===== src/rtl/pipe_pkg.sv =====
// Shared pipeline types for the unified memory port arbiter.
package pipe_pkg;

    localparam int ARB_AW = 32;
    localparam int ARB_DW = 32;

    typedef enum logic [1:0] {
        IDLE,
        ISSUE,
        WAIT
    } arb_state_t;

    typedef enum logic {
        OWN_IF,
        OWN_DM
    } owner_t;

endpackage


===== src/rtl/arb_perf_counter.sv =====
// 32-bit saturating event counter with synchronous clear.
module arb_perf_counter #(
    parameter int W = 32
) (
    input  logic         clk,
    input  logic         rst,
    input  logic         clr,
    input  logic         inc,
    output logic [W-1:0] count
);

    logic [W-1:0] count_q;
    logic [W-1:0] count_d;

    always_comb begin
        count_d = count_q;
        if (clr) begin
            count_d = '0;
        end else if (inc && (count_q != '1)) begin
            count_d = count_q + 1'b1;
        end
    end

    always_ff @(posedge clk) begin
        if (rst) begin
            count_q <= '0;
        end else begin
            count_q <= count_d;
        end
    end

    assign count = count_q;

endmodule


===== src/rtl/mem_port_arbiter.sv =====
// Shares one memory port between IF fetches and MEM loads/stores.
// Define ARB_PERF_CNT_EN to add the stall-cycle performance counters.
module mem_port_arbiter
    import pipe_pkg::*;
#(
    parameter int AW = ARB_AW,
    parameter int DW = ARB_DW
) (
    input  logic            clk,
    input  logic            rst,
    input  logic            if_req,
    input  logic [AW-1:0]   if_addr,
    output logic [DW-1:0]   if_rdata,
    output logic            if_ready,
    input  logic            dm_req,
    input  logic            dm_we,
    input  logic [AW-1:0]   dm_addr,
    input  logic [DW-1:0]   dm_wdata,
    input  logic [DW/8-1:0] dm_be,
    output logic [DW-1:0]   dm_rdata,
    output logic            dm_ready,
    output logic            mem_req,
    output logic            mem_we,
    output logic [AW-1:0]   mem_addr,
    output logic [DW-1:0]   mem_wdata,
    output logic [DW/8-1:0] mem_be,
    input  logic            mem_gnt,
    input  logic            mem_rvalid,
    input  logic [DW-1:0]   mem_rdata,
    output logic            stall_if,
    output logic            stall_mem
`ifdef ARB_PERF_CNT_EN
    ,
    input  logic            perf_clr,
    output logic [31:0]     perf_if_wait,
    output logic [31:0]     perf_dm_wait
`endif
);

    arb_state_t      state_q, state_d;
    owner_t          owner_q, owner_d;
    logic            last_dm_q, last_dm_d;
    logic            abandon_q, abandon_d;
    logic            mem_req_q, mem_req_d;
    logic            mem_we_q, mem_we_d;
    logic [AW-1:0]   mem_addr_q, mem_addr_d;
    logic [DW-1:0]   mem_wdata_q, mem_wdata_d;
    logic [DW/8-1:0] mem_be_q, mem_be_d;
    logic            pick_dm;
    logic            rsp;

    assign rsp = (state_q == WAIT) && mem_rvalid;

    always_comb begin
        state_d     = state_q;
        owner_d     = owner_q;
        last_dm_d   = last_dm_q;
        abandon_d   = abandon_q;
        mem_req_d   = mem_req_q;
        mem_we_d    = mem_we_q;
        mem_addr_d  = mem_addr_q;
        mem_wdata_d = mem_wdata_q;
        mem_be_d    = mem_be_q;
        // Alternate on contention; a lone requester always wins.
        pick_dm     = dm_req && !(if_req && last_dm_q);
        unique case (state_q)
            IDLE: begin
                if (if_req || dm_req) begin
                    state_d     = ISSUE;
                    owner_d     = pick_dm ? OWN_DM : OWN_IF;
                    last_dm_d   = pick_dm;
                    abandon_d   = 1'b0;
                    mem_req_d   = 1'b1;
                    mem_we_d    = pick_dm && dm_we;
                    mem_addr_d  = pick_dm ? dm_addr : if_addr;
                    mem_wdata_d = pick_dm ? dm_wdata : '0;
                    mem_be_d    = pick_dm ? dm_be : '1;
                end
            end
            ISSUE: begin
                if (mem_gnt) begin
                    state_d   = WAIT;
                    mem_req_d = 1'b0;
                end
            end
            WAIT: begin
                if (mem_rvalid) begin
                    state_d = IDLE;
                end
            end
            default: state_d = IDLE;
        endcase
        // A flushed fetch still drains on the memory side, silently.
        if ((state_q != IDLE) && (owner_q == OWN_IF) && !if_req) begin
            abandon_d = 1'b1;
        end
    end

    always_ff @(posedge clk) begin
        if (rst) begin
            state_q     <= IDLE;
            owner_q     <= OWN_IF;
            last_dm_q   <= 1'b0;
            abandon_q   <= 1'b0;
            mem_req_q   <= 1'b0;
            mem_we_q    <= 1'b0;
            mem_addr_q  <= '0;
            mem_wdata_q <= '0;
            mem_be_q    <= '0;
        end else begin
            state_q     <= state_d;
            owner_q     <= owner_d;
            last_dm_q   <= last_dm_d;
            abandon_q   <= abandon_d;
            mem_req_q   <= mem_req_d;
            mem_we_q    <= mem_we_d;
            mem_addr_q  <= mem_addr_d;
            mem_wdata_q <= mem_wdata_d;
            mem_be_q    <= mem_be_d;
        end
    end

    assign mem_req   = mem_req_q;
    assign mem_we    = mem_we_q;
    assign mem_addr  = mem_addr_q;
    assign mem_wdata = mem_wdata_q;
    assign mem_be    = mem_be_q;

    assign if_rdata  = mem_rdata;
    assign dm_rdata  = mem_rdata;
    assign if_ready  = rsp && (owner_q == OWN_IF) && if_req && !abandon_q;
    assign dm_ready  = rsp && (owner_q == OWN_DM);
    assign stall_if  = if_req && !if_ready;
    assign stall_mem = dm_req && !dm_ready;

`ifdef ARB_PERF_CNT_EN
    arb_perf_counter #(.W(32)) u_if_cnt (
        .clk   (clk),
        .rst   (rst),
        .clr   (perf_clr),
        .inc   (stall_if),
        .count (perf_if_wait)
    );

    arb_perf_counter #(.W(32)) u_dm_cnt (
        .clk   (clk),
        .rst   (rst),
        .clr   (perf_clr),
        .inc   (stall_mem),
        .count (perf_dm_wait)
    );
`endif

endmodule

===== config.mk =====
export PLATFORM = ihp-sg13g2
export DESIGN_NAME = mem_port_arbiter
export DESIGN_NICKNAME = d
export VERILOG_FILES = /design/src/rtl/pipe_pkg.sv /design/src/rtl/arb_perf_counter.sv /design/src/rtl/mem_port_arbiter.sv
export SDC_FILE = /design/constraint.sdc
export NUM_CORES = 1
export LEC_CHECK = 0
export BUFFER_PORTS_ARGS = -buffer_cell sg13g2_buf_4
export CELL_PAD_IN_SITES_DETAIL_PLACEMENT = 1
export CELL_PAD_IN_SITES_GLOBAL_PLACEMENT = 2
export CORE_MARGIN = 30
export CORE_UTILIZATION = 24
export CTS_BUF_LIST = sg13g2_buf_16
export DETAILED_ROUTE_END_ITERATION = 10
export PLACE_DENSITY_LB_ADDON = 0.3
export SLEW_MARGIN = 20
export SYNTH_ARGS = -nofsm -noshare
export SYNTH_HDL_FRONTEND = slang
export SYNTH_SLANG_ARGS = --single-unit

===== constraint.sdc =====
create_clock -name clk -period 0.8 [get_ports clk]
set_input_delay 0.08 -clock clk [delete_from_list [all_inputs] [get_ports clk]]
set_output_delay 0.08 -clock clk [all_outputs]
set_load 0.05 [all_outputs]

==> results of run 1 <==
-- registers in the layout, summed over array words and instances, names as in the netlist --
register	flops
abandon_q	1
state_q	2
owner_q	1
mem_req	1
mem_be	4
mem_we	1
mem_addr	32
mem_wdata	32
-- layout by cell type (no fill, tap or decap), types with 4 or more instances in the layout --
| cell type | netlist | final |
|---|---|---|
| inv_1 | 44 | 59 |
| a221oi_1 | 68 | 68 |
| a21oi_1 | 38 | 36 |
| buf_2 | 13 | 21 |
| nor2_2 | 1 | 4 |
| and2_1 | 33 | 32 |
| tiehi | 1 | 74 |
| buf_16 | 0 | 34 |
| buf_4 | 4 | 189 |
| dfrbpq_1 | 74 | 71 |
| buf_1 | 101 | 33 |
| buf_8 | 2 | 41 |
| nand4_1 | 33 | 33 |
| o21ai_1 | 67 | 67 |
-- per-layer routing --
| layer | vias up | wire (um) |
|---|---|---|
| Metal5 | - | 0 |
| Metal4 | 0 | 155 |
| Metal2 | 2092 | 13600 |
| Metal3 | 53 | 13200 |
| Metal1 | 2290 | - |
-- area by class of cell --
cell class	count	area share, %
Clock buffer	17	5.94
Clock inverter	15	0.629
Inverter	44	1.84
Multi-Input combinational cell	256	21.7
Sequential cell	74	28.0
Tie cell	74	4.14
Timing Repair Buffer	301	37.8
-- worst max path at each step --
stage,startpoint,to,slack (ns),depth (start not counted)
after floorplan,state_q[0]$_SDFFE_PP0P_,stall_if,-0.32,3
final,state_q[0]$_SDFFE_PP0P_,stall_mem,-0.18,5
after global placement,dm_req,mem_addr[31]$_SDFFE_PP0P_,-0.11,6
after CTS,state_q[0]$_SDFFE_PP0P_,if_ready,-0.20,3
after detailed placement,state_q[1]$_SDFFE_PP0P_,mem_addr[3]$_SDFFE_PP0P_,-0.29,6
after global routing,state_q[0]$_SDFFE_PP0P_,stall_if,-0.26,4
-- stage by stage --
step	setup TNS, ns	utilization, %	worst slack (ns)
final	-7.61	42.2	-0.175
after global routing	-11.97	42.2	-0.265
after CTS	-9.10	41.0	-0.197
after detailed placement	-8.24	36.9	-0.287
after global placement	-5.39	36.8	-0.107
after floorplan	-3.06	-	-0.321
-- report_power, final --
| part | internal (uW) | total [uW] | switching (uW) |
|---|---|---|---|
| clock | 3120 | 4470 | 1360 |
| sequential | 5430 | 5560 | 130 |
| combinational | 1530 | 2990 | 1470 |
| total | 10100 | 13000 | 2950 |
-- synthesized netlist by cell type, drive strengths merged --
library cell  instances
a21oi                38
nor3                  1
or2                   1
nand3b                3
nand2                 2
nor2                  5
tiehi                 1
nand3                 2
nand4                33
nor4                  1
nand2b                1
or3                   1
a221oi               68
inv                  44
buf                 120
dfrbpq               74
and2                 33
o21ai                67
-- timing repair --
item | CTS | global route
resized for setup | 39 | 32
endpoints found under the setup margin | 76 | 77
pin swaps | 61 | 62
setup buffers | 11 | 4
-- kinds of logic after synthesis --
group / share of synthesized area (%)
AO/OA/AOI/OAI: 25.6
buffers and inverters: 15.8
AND/OR/NAND/NOR: 10.8
flip-flops: 47.8
other: 0.0956
-- worst register-to-register path, stage delays in order (launching register included) --
cell and delay, ns:
dfrbpq_2 0.19, or2_2 0.18, buf_8 0.11, buf_16 0.08
a221oi_1 0.13, a221oi_1 0.13
==> flow_metrics.tcl, run 1 <==
set metrics [dict create \
    drt-wirelength-per-cell_um 34.5 \
    num_vias 4435 \
    crit_required_ns 0.72 \
    coreArea_um2 30800 \
    antenna_found_initial 0 \
    stdcell_area_um2 13000 \
    drt_first_iter_violations 221 \
    power_density_nw_per_um2 1000 \
    ys_warn_count 1 \
    r2r-start "state_q[1]$_SDFFE_PP0P_" \
    failed_checks "max-fanout violations, negative setup slack" \
    die_h_um 238 \
    track_usage_pct 6.26 \
    leakagePower_uw 1.18 \
    yosysSeqAreaShare_pct 47.8 \
    use_metal2_pct 14.0 \
    drcViolationCount 0 \
    worst_slew_pin_slew_ns 0.208 \
    path_class "register to primary output" \
    drv_fanout 1 \
    min_from "dm_wdata[22]" \
    cpMostUsedCell "nor2_2" \
    busiest_layer "Metal2" \
    drtPass1Iterations 4 \
    slew_violations 0 \
    finalNetCount 907 \
    cpLargestDelayFamily "simple AND/OR/NAND/NOR gates" \
    hold_depth 3 \
    clk_latency_ns 0.21 \
    drive_above_1_share_pct 38.4 \
    worst_path_max_delay_cell "dfrbpq_2" \
    grt_pass1_wl_mm 39.4 \
    cts_buffers 17 \
    cts_root_buffer "buf_16" \
    critPathMaxFanout 4 \
    antenna_cells 0 \
    finalCritPeriodShare_pct 122 \
    gp_congestion 0.579 \
    ys_ff_latch 74 \
    finalPower_uw 13000 \
    slew_headroom_pct 91.7 \
    routed_wl_mm 27.0 \
    final.setup.worst_slack_ns -0.175 \
    avgSynthCellArea_um2 15.3 \
    cp_num_buf_inv 2 \
    ant_nets 0 \
    multi_input_area_um2 2810 \
    synth_top_area_share_pct 47.8 \
    vias_per_cell 5.68 \
    finalHoldViolCount 0 \
    timing.hold.ws_ns 0.0424 \
    grtUsagemetal3_pct 11.3 \
    setup_viol 73 \
    taps 0 \
    synth_area_leaders "dfrbpq_1, a221oi_1, buf_1, o21ai_1, nand4_1" \
    place_area_um2 11400 \
    cp_data_arrival_time_ns 0.90 \
    synth.distinct_cells 22 \
    rsz0062_at_grt "true" \
    area_delta_synth_final_pct 71.1 \
    cp-end-kind "primary output" \
    critical_path.max_stage_delay_ns 0.19 \
    critPathLaunchType "register" \
    grt_pass1_vias 5050 \
    grt_max_degree 17 \
    fmaxAchievable_ghz 1.03 \
    clock_skew_ns 0.00347 \
    dp_cells 740 \
    postCtsHoldBufs 0 \
    clk_path_buf_depth 2 \
    vdd_drop_max_v 0.0158 \
    ios 277 \
    dieArea_um2 56600 \
    regArea_um2 3630 \
    grtUsagemetal4_pct 0.0454 \
    r2r_cells 5 \
    worstReg2RegEnd "mem_addr[31]$_SDFFE_PP0P_" \
    overflow 0 \
    die_w_um 238 \
    status "finished, violations left" \
    synthCells 495 \
    start_util_pct 24.6 \
    cts_tree "built" \
    stdcell_count 781 \
    holdPathEnd "mem_wdata[22]$_SDFFE_PP0P_" \
    fillCellCount 2106 \
    clkTransAtPathRegs_ns 0.02 \
    hpwl_mm 22.7 \
    num_rows 46 \
    cp_cell_sequence "nand3b_1, buf_1, nor2_2, nor2_2, buf_8" \
    cts.sinks 74 \
    yosys.area.top_type "dfrbpq_1" \
    r2r_setup_slack_ns -0.16 \
    max-cap-violations 0 \
    netlist_area_um2 7590 \
    finalCriticalPeriod_ns 0.975 \
    io_buffers 180 \
    cts_max_level 4 \
    hold_class "primary input to register" \
]
Note: power is estimated with default switching activity, not from simulation.
==> inputs of run 2 (changes only) <==
Settings changed: CORE_MARGIN 30 to 20.
==> flow_metrics.tcl, run 2 (synthesis gave the netlist of run 1 again) <==
set metrics [dict create \
    status "finished, violations left" \
    failed_checks "max-fanout violations, negative setup slack" \
    ios 277 \
    slew_headroom_pct 92.4 \
    critPathMaxFanout 8 \
    power_frac_comb_pct 21.2 \
    path_class "register to register" \
    power_density_nw_per_um2 1020 \
    crit_required_ns 0.87 \
    stdcell_area_um2 12600 \
    grt_pass1_vias 4924 \
    cp_cell_sequence "buf_1, or2_1, buf_8, buf_8, a221oi_1, a221oi_1" \
    power_frac_seq_pct 43.5 \
    metal3_length_mm 11.7 \
    area_delta_synth_final_pct 65.5 \
    layout_commonest_cell "buf_4" \
    vias_per_cell 5.60 \
    antenna_cells 0 \
    rsz0062_at_grt "true" \
    dieArea_um2 47400 \
    postCtsHoldBufs 0 \
    num_rows 46 \
    place_area_um2 11400 \
    wl_metal2_mm 12.6 \
    coreArea_um2 30900 \
    track_usage_pct 6.97 \
    overflow 0 \
    drt_first_iter_violations 232 \
    clkTransAtPathRegs_ns 0.02 \
    cts_tree "built" \
    worst_path_max_delay_cell "dfrbpq_2" \
    num_vias 4362 \
    intPower_uw 9860 \
    die_h_um 218 \
    hpwl_mm 20.3 \
    finalCritPeriodShare_pct 128 \
    p_sw_uw 2920 \
    taps 0 \
    final.setup.worst_slack_ns -0.222 \
    leakagePower_uw 1.20 \
    cp_num_buf_inv 3 \
    routed_wl_mm 24.5 \
    cts.sinks 74 \
    finalNetCount 906 \
    clk_path_buf_depth 2 \
    io_buffers 180 \
    hold_class "primary input to register" \
    swShare_pct 22.8 \
    vdd_drop_max_v 0.0224 \
    die_w_um 218 \
    critical_path.max_stage_delay_ns 0.18 \
    cts_buffers 17 \
    grt_max_degree 17 \
    start_util_pct 24.6 \
    antenna_found_initial 0 \
    clkPwrFrac_pct 35.3 \
    cp-end-kind "register" \
    grt_pass1_wl_mm 37.1 \
    critPathLaunchType "register" \
    stdcell_count 779 \
    finalHoldViolCount 0 \
    drt-wirelength-per-cell_um 31.5 \
    cp_data_arrival_time_ns 1.10 \
    gp_congestion 0.573 \
    finalCriticalPeriod_ns 1.02 \
    final_cell_mix "buf_4, tiehi, dfrbpq_1" \
    drive_above_1_share_pct 36.7 \
    slew_violations 0 \
    route.metal4.wl_um 218 \
    cts_root_buffer "buf_16" \
    dp_cells 742 \
    fmaxAchievable_ghz 0.978 \
    clock_skew_ns 0.00314 \
    drv_fanout 1 \
    worst_slew_pin_slew_ns 0.190 \
    ant_nets 0 \
    post-place-ws_ns -0.274 \
    drtPass1Iterations 4 \
    max-cap-violations 0 \
    cpLargestDelayFamily "buffers and inverters" \
    cts_max_level 4 \
    setup_viol 77 \
    drcViolationCount 0 \
    clk_latency_ns 0.22 \
]
[run 2: power groups by stage]
| stage | Sequential [uW] | Combinational, uW | Clock (uW) |
|---|---|---|---|
| global placement | 5600 | 2510 | 0 |
| CTS | 5570 | 2730 | 4620 |
| detailed placement | 5610 | 2540 | 0 |
| global route | 5590 | 2900 | 4810 |
| floorplan | 6070 | 1160 | 0 |
| finish | 5560 | 2710 | 4510 |
[run 2: final timing paths]
| kind | startpoint | endpoint | slack [ns] | cells after the start |
|---|---|---|---|---|
| hold / removal | dm_wdata[28] | mem_wdata[28]$_SDFFE_PP0P_ | 0.05 | 3 |
| setup / recovery | state_q[1]$_SDFFE_PP0P_ | mem_addr[11]$_SDFFE_PP0P_ | -0.22 | 6 |
| setup reg to reg | state_q[1]$_SDFFE_PP0P_ | mem_addr[11]$_SDFFE_PP0P_ | -0.22 | 6 |
| hold reg to reg | mem_wdata[28]$_SDFFE_PP0P_ | mem_wdata[28]$_SDFFE_PP0P_ | 0.30 | 2 |
[run 2: timing repair]
action | in CTS | in global routing
setup buffers | 6 | 1
setup endpoints to repair | 77 | 77
pin swaps | 77 | 20
gates resized for setup | 27 | 3
[run 2: area by class of cell]
class | instances | area [um2]
clock buffers | 17 | 771
clock inverters | 14 | 76.2
fillers | 2121 | 18300
inverters | 44 | 240
multi-input cells | 256 | 2790
flip-flops and latches | 74 | 3630
tie cells | 74 | 537
repair buffers | 300 | 4520
[run 2: metal layers]
metal	global-route usage, %	share of wire (%)	vias to the layer above
Metal4	0.0648	0.89	0
Metal5	0	0	-
Metal1	-	-	2285
Metal3	11.9	48	71
Metal2	16.4	51	2006
[run 2: worst min-delay path: stages]
cell and delay, ns:
buf_4 0.06, nand4_1 0.04, a21oi_1 0.05
[run 2: through the flow]
| stage | power (uW) | TNS [ns] | hold slack, ns | utilization [%] |
|---|---|---|---|---|
| after detailed placement | 8140 | -8.56 | 0.160 | 36.8 |
| final | 12800 | -10.89 | 0.0467 | 40.7 |
| after global routing | 13300 | -17.17 | 0.0318 | 40.7 |
| after global placement | 8110 | -5.96 | 0.160 | 36.8 |
| after floorplan | 7240 | -3.06 | 0.191 | - |
| after CTS | 12900 | -12.07 | 0.0240 | 40.6 |
==> inputs of run 3 (changes only) <==
Settings changed: CORE_ASPECT_RATIO set to 0.7, SETUP_SLACK_MARGIN set to 0.1.
==> flow_metrics.tcl, run 3 (synthesis gave the netlist of run 1 again) <==
set metrics [dict create \
    post-place-ws_ns -0.195 \
    cp-end-kind "register" \
    rsz0062_at_grt "true" \
    drcViolationCount 0 \
    holdPathEnd "mem_wdata[30]$_SDFFE_PP0P_" \
    slew_headroom_pct 93.2 \
    r2r_cells 9 \
    final_cell_mix "buf_4, tiehi, a221oi_1, dfrbpq_1, o21ai_1" \
    cp_cell_sequence "buf_1, buf_2, nor2_2, buf_2, nand2b_2, buf_8, buf_4, buf_8, a221oi_1" \
    finalNetCount 912 \
    vdd_drop_max_v 0.0107 \
    cp_data_arrival_time_ns 1.17 \
    drtPass1Iterations 4 \
    grt_pass1_wl_mm 36.7 \
    power_density_nw_per_um2 997 \
    cts.sinks 74 \
    hold_class "primary input to register" \
    cts_root_buffer "buf_16" \
    slew_violations 0 \
    fmaxAchievable_ghz 0.923 \
    clk_latency_ns 0.22 \
    critical_path.max_stage_delay_ns 0.19 \
    finalCritPeriodShare_pct 135 \
    antenna_cells 0 \
    r2r-start "state_q[1]$_SDFFE_PP0P_" \
    area_delta_synth_final_pct 73.0 \
    regArea_um2 3640 \
    ios 277 \
    clock_skew_ns 0.00883 \
    ant_nets 0 \
    grt_pass1_vias 5001 \
    hold_depth 3 \
    antenna_found_initial 0 \
    cts_buffers 17 \
    critPathLaunchType "register" \
    setup_viol 78 \
    overflow 0 \
    postLayoutCoreUtil_pct 43.1 \
    timing.hold.ws_ns 0.0445 \
    crit_required_ns 0.88 \
    taps 0 \
    failed_checks "max-fanout violations, negative setup slack" \
    routed_wl_mm 24.7 \
    drv_fanout 1 \
    dieArea_um2 47700 \
    min_from "dm_wdata[30]" \
    start_util_pct 24.9 \
    die_h_um 189 \
    finalHoldViolCount 0 \
    max-cap-violations 0 \
    worst_slew_pin_slew_ns 0.171 \
    multi_input_area_um2 2820 \
    worst_path_max_delay_cell "dfrbpq_2" \
    grt_max_degree 17 \
    track_usage_pct 6.84 \
    die_w_um 253 \
    final.setup.worst_slack_ns -0.284 \
    layout_commonest_cell "buf_4" \
    gp_congestion 0.564 \
    worstReg2RegEnd "mem_addr[19]$_SDFFE_PP0P_" \
    num_rows 38 \
    drive_above_1_share_pct 38.9 \
    cts_max_level 4 \
    drt-wirelength-per-cell_um 31.5 \
    drt_first_iter_violations 187 \
    leakagePower_uw 1.16 \
    finalCriticalPeriod_ns 1.08 \
    hpwl_mm 20.4 \
    coreArea_um2 30500 \
    fillCellCount 2055 \
    vias_per_cell 5.56 \
    r2r_setup_slack_ns -0.28 \
    io_buffers 180 \
    cts_tree "built" \
    clkTransAtPathRegs_ns 0.03 \
    critPathMaxFanout 7 \
    path_class "register to register" \
    clk_path_buf_depth 2 \
    status "finished, violations left" \
    num_vias 4371 \
]
==> run 3: worst max-delay path, delay by kind of cell, from the launching register on <==
family                 cells  cell delay [ns]
AOI/OAI and AO/OA          1             0.12
DFF                        1             0.19
buffers and inverters      6             0.50
and+or+nand+nor            2             0.14
==> run 3: power breakdown <==
| part | internal (uW) | switching, uW |
|---|---|---|
| clock | 3120 | 1360 |
| sequential | 5440 | 153 |
| combinational | 1590 | 1430 |
==> run 3: repair_timing <==
| item | in CTS | in global routing |
|---|---|---|
| pin swaps | 58 | 35 |
| endpoints found under the hold margin | 0 | 1 |
| gates resized for setup | 39 | 44 |
| hold buffers | 0 | 1 |
| setup buffers | 9 | 10 |
| setup endpoints to repair | 78 | 96 |
==> run 3: worst max path at each step <==
stage / from / to / slack [ns] / depth (start not counted)
finish: state_q[1]$_SDFFE_PP0P_ / mem_addr[19]$_SDFFE_PP0P_ / -0.28 / 9
global route: state_q[1]$_SDFFE_PP0P_ / stall_if / -0.34 / 6
CTS: state_q[1]$_SDFFE_PP0P_ / stall_if / -0.29 / 6
detailed placement: dm_req / mem_addr[26]$_SDFFE_PP0P_ / -0.20 / 7
global placement: owner_q$_SDFFE_PP0P_ / mem_wdata[14]$_SDFFE_PP0P_ / -0.14 / 5
floorplan: state_q[0]$_SDFFE_PP0P_ / stall_if / -0.32 / 3
==> run 3: cell type report <==
class | instances | share of cell area (%)
Timing Repair Buffer | 306 | 38.4
Sequential cell | 74 | 27.7
Multi-Input combinational cell | 256 | 21.5
Clock buffer | 17 | 5.87
Tie cell | 74 | 4.09
Inverter | 44 | 1.82
Clock inverter | 15 | 0.622
==> run 3: per-stage QoR <==
stage          instance area [um2]  std cells  setup TNS (ns)  total power [uW]
2_1_floorplan                 8540        568           -6.19              7360
3_3_place_gp                 11300        733           -6.56              8080
3_5_place_dp                 11300        734           -8.64              8120
4_1_cts                      12600        775          -11.13             12900
5_1_grt                      13100        786          -21.79             13600
6_report                     13100        786          -18.27             13100
==> run 3: layer usage <==
layer   track usage, %  wire (um)  share of wire (%)
Metal5               0          0                  0
Metal4               0         69               0.28
Metal3            12.1      12100                 49
Metal2            15.7      12600                 51
